===== src/rtl/and_checker_sat_cnt.sv =====
// sat_cnt: saturating up-counter with synchronous clear
module sat_cnt #(
    parameter int W   = 8,
    parameter int MAX = 255
) (
    input  logic         clk,
    input  logic         rst,
    input  logic         clr,
    input  logic         inc,
    output logic [W-1:0] cnt
);
    logic [W-1:0] cnt_d, cnt_q;

    always_comb begin
        cnt_d = clr ? '0 : (inc && cnt_q != W'(MAX)) ? cnt_q + W'(1) : cnt_q;
    end

    always_ff @(posedge clk or posedge rst) begin
        if (rst) cnt_q <= '0;
        else     cnt_q <= cnt_d;
    end

    assign cnt = cnt_q;
endmodule


===== config.mk =====
export PLATFORM = ihp-sg13g2
export DESIGN_NAME = sat_cnt
export DESIGN_NICKNAME = d
export VERILOG_FILES = /design/src/rtl/and_checker_sat_cnt.sv
export SDC_FILE = /design/constraint.sdc
export NUM_CORES = 1
export LEC_CHECK = 0
export ABC_AREA = 1
export BUFFER_PORTS_ARGS = -buffer_cell sg13g2_buf_2
export CAP_MARGIN = 40
export CELL_PAD_IN_SITES_DETAIL_PLACEMENT = 0
export CELL_PAD_IN_SITES_GLOBAL_PLACEMENT = 1
export CORE_AREA = 20 20 83 86
export CTS_BUF_LIST = sg13g2_buf_8
export DETAILED_ROUTE_END_ITERATION = 12
export DIE_AREA = 0 0 103 106
export HOLD_SLACK_MARGIN = 0.08
export MAX_ROUTING_LAYER = Metal4
export PLACE_DENSITY = 0.49
export SYNTH_ARGS = -nofsm -noshare
export SYNTH_HDL_FRONTEND = slang
export SYNTH_SLANG_ARGS = --single-unit

===== constraint.sdc =====
create_clock -name clk -period 2.9 [get_ports clk]
set_input_delay 0.58 -clock clk [delete_from_list [all_inputs] [get_ports clk]]
set_output_delay 0.58 -clock clk [all_outputs]
set_load 0.1 [all_outputs]

==> run_results.csv, run 1 <==
group,metric,value,unit
logic_synthesis,synthTopCellsByArea,"dfrbpq_1, nand2_1, nand3_1",
worst_setup_path,worstSetupEndpointType,"flop",
power_and_ir_drop,power_density,290,nW/um^2
routing,wl_metal3,813,um
logic_synthesis,synth_common_cells,"nand2_1, dfrbpq_1, nand3_1, inv_1",
timing,worst_pin_slew,0.320,ns
logic_synthesis,yosys_most_used_dff,"dfrbpq_1",
die,die_x,103,um
global_routing,grt.total_usage,0.0356,
logic_synthesis,synth.avg_cell_area,14.4,um^2
cts,cts_setup_buffers,0,
placed_design,dpl.hpwl,1270,um
cts,cts_root_buffer,"buf_8",
routing,wl_per_cell,24.4,um
die,fp-row-count,16,
logic_synthesis,synth-compound-area-share,0.0338,
timing,report.final.slew_viol_count,0,
layout,area_delta_synth_final,21.2,%
placed_design,gp_congestion,0.600,
job,drv_cap,0,
die,coreArea,3770,um^2
logic_synthesis,ys_warn_count,1,
logic_synthesis,yosys.area.top_type,"dfrbpq_1",
cts,htree_levels,1,
logic_synthesis,yosys.area_share.xor_xnor,0.0360,
cts,cts_tree,"done",
timing,hold_violations,0,
logic_synthesis,synth_simple_gate_area_frac,0.394,
placed_design,port_buffers,11,
power_and_ir_drop,p_leak,177,nW
cts,ctsLongestPathBuffers,2,
logic_synthesis,yosys.area.top_type_share,0.486,
cts,clock-sinks,8,
timing,finalCriticalPeriod,1.42,ns
layout,fillCellCount,271,
die,die_h,106,um
layout,antenna_cells,0,
logic_synthesis,ys_ff_latch,8,
cts,post_cts_resized,0,
timing,clock_skew,0.000718,ns
placed_design,placed_area,905,um^2
global_routing,antenna_found_initial,0,
worst_setup_path,critPathArrivalTime,1.42,ns
layout,layoutNonFillerInstCount,70,
routing,drtIter0Drc,18,
logic_synthesis,netlist_area,806,um^2
worst_setup_path,crit_fanout,8,
global_routing,grt_pass1_vias,445,
layout,drive_gt1_frac,0.243,
die,start_util,0.213,
timing,setup_viol,0,
timing,fmax,706,MHz
global_routing,grt_overflow,0,
logic_synthesis,synth_most_common_cell,"nand2_1",
routing,viasPerCell,5.79,
layout,fin_area,976,um^2
layout,final_nets,76,
routing,wl_metal4,5,um
routing,drt-pass1-iter-count,2,
logic_synthesis,seq_area_frac_synth,0.486,
routing,vias,405,
timing,tns,0,ns
layout,multi_input_area,374,um^2
global_routing,grt_pass1_wl,2860,um
routing,routed_wl,1710,um
logic_synthesis,synth_comb_area_leader,"simple AND/OR/NAND/NOR gates",
layout,register_area,392,um^2
logic_synthesis,synth.distinct_cells,13,
timing,relSlewSlack,0.872,
cts,clock_latency,0.12,ns
run_status,status,"complete, no violations",
routing,drc,0,
cts,cts_hold_buf,0,
power_and_ir_drop,vdd_ir_drop_max,0.00302,V
global_routing,grt_max_degree,9,
timing,drv_fanout,0,
die,ios,12,
routing,drtAntennaViolNets,0,
min_path,hold_path.class,"flop to flop",
logic_synthesis,synthMuxAreaShare,0,
placed_design,dp_cells,67,
cts,clk_pin_slew_worst_paths,0.02,ns
worst_setup_path,crit_required,2.90,ns
layout,largest_reg_flops,8,
worst_setup_path,crit_type,"flop to flop",
timing,finalCritPeriodShare,0.488,
cts,cts_made_buffers,3,
logic_synthesis,syn_inst,56,
die,n_tap_cell,0,
timing,rsz0062_at_grt,"no",
logic_synthesis,syn-num-nets,60,
die,dieArea,10900,um^2
routing,drt-metal2-wl,891,um
worst_setup_path,start_kind,"flop",
## cells in the final DEF, fill, tap and decap left out
cell type	n
nor2b_1	1
nand2_1	11
buf_8	3
inv_1	6
buf_1	1
nand3_1	8
buf_2	11
a21oi_1	3
nor3_2	1
nor3_1	3
dfrbpq_1	8
xor2_1	2
nor2_1	5
nand2_2	2
nand4_1	5
## cell type report
cell class	count	share of cell area
Clock buffer	3	0.0725
Inverter	6	0.0335
Multi-Input combinational cell	41	0.383
Sequential cell	8	0.401
Timing Repair Buffer	12	0.110
## path summary, 6_finish.rpt
path	startpoint	end	slack, ns	cells after the start
hold / removal	cnt[7]	cnt[7]	0.31	2
min in group asynchronous	rst	cnt[0]	0.86	2
hold reg to reg	cnt[7]	cnt[7]	0.31	2
setup / recovery	cnt[0]	cnt[6]	1.48	7
setup reg to reg	cnt[0]	cnt[6]	1.48	7
max in group asynchronous	rst	cnt[4]	2.01	2
## metal layers
metal,global-route usage,vias up,part of all wire
Metal5,-,-,0
Metal4,0,0,0.0029
Metal3,0.0438,2,0.48
Metal2,0.0598,177,0.52
Metal1,-,226,-
## report_power, final
part           total [mW]  switching [mW]  internal, mW
registers           0.155         0.00219         0.153
logic              0.0217          0.0168       0.00496
clock network       0.107          0.0307        0.0759
## kinds of logic (layout without fill, tap and decap cells)
family / after synthesis / in the layout
AND/OR/NAND/NOR: 36 / 36
flip-flops: 8 / 8
buffers and inverters: 7 / 21
AO/OA/AOI/OAI: 3 / 3
XOR/XNOR: 2 / 2
## metrics by stage
step | worst slack (ns) | util | total power [mW] | hold WS [ns]
detailed placement | 1.48 | 0.240 | 0.178 | 0.304
finish | 1.48 | 0.259 | 0.284 | 0.307
global placement | 1.49 | 0.240 | 0.178 | 0.299
global route | 1.33 | 0.259 | 0.294 | 0.337
floorplan | 1.40 | - | 0.171 | 0.542
CTS | 1.46 | 0.259 | 0.286 | 0.311
## critical path: stages (launching register included)
cell and delay [ns]:
dfrbpq_1 0.24, nand3_1 0.17, nor3_2 0.18, nand4_1 0.33
nand2_2 0.18, nand2_2 0.09, nand2_1 0.05, nand2_1 0.05
(Power assumes the default switching activity.)
==> run 2: changes to the inputs <==
--- a/config.mk
+++ b/config.mk
@@ -16,7 +16,7 @@
 export DIE_AREA = 0 0 103 106
 export HOLD_SLACK_MARGIN = 0.08
 export MAX_ROUTING_LAYER = Metal4
-export PLACE_DENSITY = 0.49
+export PLACE_DENSITY = 0.5
 export SYNTH_ARGS = -nofsm -noshare
 export SYNTH_HDL_FRONTEND = slang
 export SYNTH_SLANG_ARGS = --single-unit
==> constraint.sdc (replaced) <==
create_clock -name clk -period 1.2 [get_ports clk]
set_input_delay 0.24 -clock clk [delete_from_list [all_inputs] [get_ports clk]]
set_output_delay 0.24 -clock clk [all_outputs]
set_load 0.1 [all_outputs]
==> run_results.csv, run 2 (same netlist as run 1, synthesis figures left out) <==
group,metric,value,unit
run_status,status,"complete, no violations",
timing,hold_violations,0,
routing,drt-pass1-iter-count,4,
die,fp-row-count,16,
routing,drc,0,
timing,report.final.slew_viol_count,0,
layout,largest_reg_flops,8,
layout,drive_gt1_frac,0.315,
cts,cts_setup_buffers,0,
layout,area_delta_synth_final,25.0,%
layout,final_nets,78,
cts,cts_tree,"done",
routing,drtAntennaViolNets,0,
global_routing,grt_pass1_vias,433,
worst_setup_path,cp_slowest_cell,"dfrbpq_2",
routing,drt-metal2-wl,1020,um
worst_setup_path,crit_type,"flop to flop",
power_and_ir_drop,power_density,693,nW/um^2
routing,vias,421,
die,n_tap_cell,0,
worst_setup_path,worstSetupEndpointType,"flop",
cts,ctsLongestPathBuffers,2,
cts,cts_hold_buf,0,
worst_setup_path,crit_fanout,5,
die,coreArea,3770,um^2
min_path,hold_path.class,"primary input to flop",
timing,rsz0062_at_grt,"no",
timing,relSlewSlack,0.904,
timing,worst_pin_slew,0.240,ns
die,start_util,0.213,
cts,post_cts_resized,0,
layout,antenna_cells,0,
worst_setup_path,crit_required,1.21,ns
worst_setup_path,crit_path_frequent_cell,"nand2_1",
die,die_h,106,um
die,ios,12,
layout,layoutNonFillerInstCount,73,
worst_setup_path,start_kind,"flop",
layout,multi_input_area,374,um^2
timing,finalCritPeriodShare,0.863,
placed_design,dp_cells,69,
timing,finalCriticalPeriod,1.04,ns
global_routing,antenna_found_initial,0,
routing,drtIter0Drc,40,
global_routing,grt.total_usage,0.0368,
worst_setup_path,critPathArrivalTime,1.04,ns
layout,layout_commonest_cell,"buf_2",
cts,cts_root_buffer,"buf_8",
placed_design,port_buffers,11,
cts,cts_made_buffers,3,
die,dieArea,10900,um^2
timing,whs,0.272,ns
cts,clock-sinks,8,
cts,clock_latency,0.12,ns
timing,clock_skew,0.00100,ns
layout,register_area,401,um^2
routing,routed_wl,1760,um
timing,fmax,965,MHz
timing,drv_fanout,0,
routing,wl_per_cell,24.1,um
routing,wl_metal4,24,um
global_routing,grt_overflow,0,
power_and_ir_drop,vdd_ir_drop_max,0.00233,V
cts,htree_levels,1,
placed_design,dpl.hpwl,1350,um
job,drv_cap,0,
global_routing,grt_pass1_wl,2930,um
placed_design,gp_congestion,0.573,
timing,setup_viol,0,
routing,viasPerCell,5.77,
routing,wl_metal3,712,um
worst_setup_path,critPathMaxStageDelay,0.21,ns
power_and_ir_drop,p_leak,174,nW
global_routing,grt_max_degree,9,
cts,clk_pin_slew_worst_paths,0.02,ns
layout,most-common-layout-cells,"buf_2, nand2_1, nand3_1",
worst_setup_path,crit_chain,"nand3_1 > nor3_2 > buf_1 > a21oi_1 > nor3_1 > nand2_1 > nand2_1",
layout,fillCellCount,279,
die,die_x,103,um
==> run 2: worst paths after layout <==
check                      endpoint  startpoint  slack, ns  depth (start not counted)
max in group asynchronous    cnt[0]         rst       0.66                          2
hold / removal               cnt[7]         clr       0.27                          2
setup / recovery             cnt[6]      cnt[1]       0.16                          7
min in group asynchronous    cnt[4]         rst       0.52                          2
setup reg to reg             cnt[6]      cnt[1]       0.16                          7
hold reg to reg              cnt[7]      cnt[7]       0.30                          2
==> run 2: report_power, final <==
part | switching [mW] | internal [mW]
Sequential | 0.00595 | 0.371
Clock | 0.0820 | 0.186
Combinational | 0.0402 | 0.0124
Total | 0.128 | 0.570
==> run 2: layer usage <==
metal,global-route usage,vias up,share of wire
Metal5,-,-,0
Metal4,0,0,0.014
Metal2,0.0754,188,0.58
Metal3,0.0355,4,0.41
Metal1,-,229,-
==> run 2: final cells by class <==
cell class              count  area share
clock buffers               3      0.0703
clock inverters             1     0.00541
inverters                   6      0.0324
multi-input cells          41       0.371
flip-flops and latches      8       0.398
repair buffers             14       0.123
==> run 2: per-stage QoR <==
step	setup TNS (ns)	utilization	worst slack [ns]	total power, mW	instance area, um^2
detailed placement	0	0.247	0.147	0.433	931
global route	0	0.267	0.0316	0.724	1010
floorplan	-0.616	-	-0.0992	0.416	815
CTS	0	0.267	0.138	0.704	1010
global placement	0	0.247	0.125	0.434	931
finish	0	0.267	0.164	0.698	1010
==> run 2: worst max-delay path: cells and delay by family, from the launching register on <==
family,cells,cell delay [ns]
AND/OR/NAND/NOR,5,0.50
flip-flops,1,0.21
AO/OA/AOI/OAI,1,0.08
buffers and inverters,1,0.14
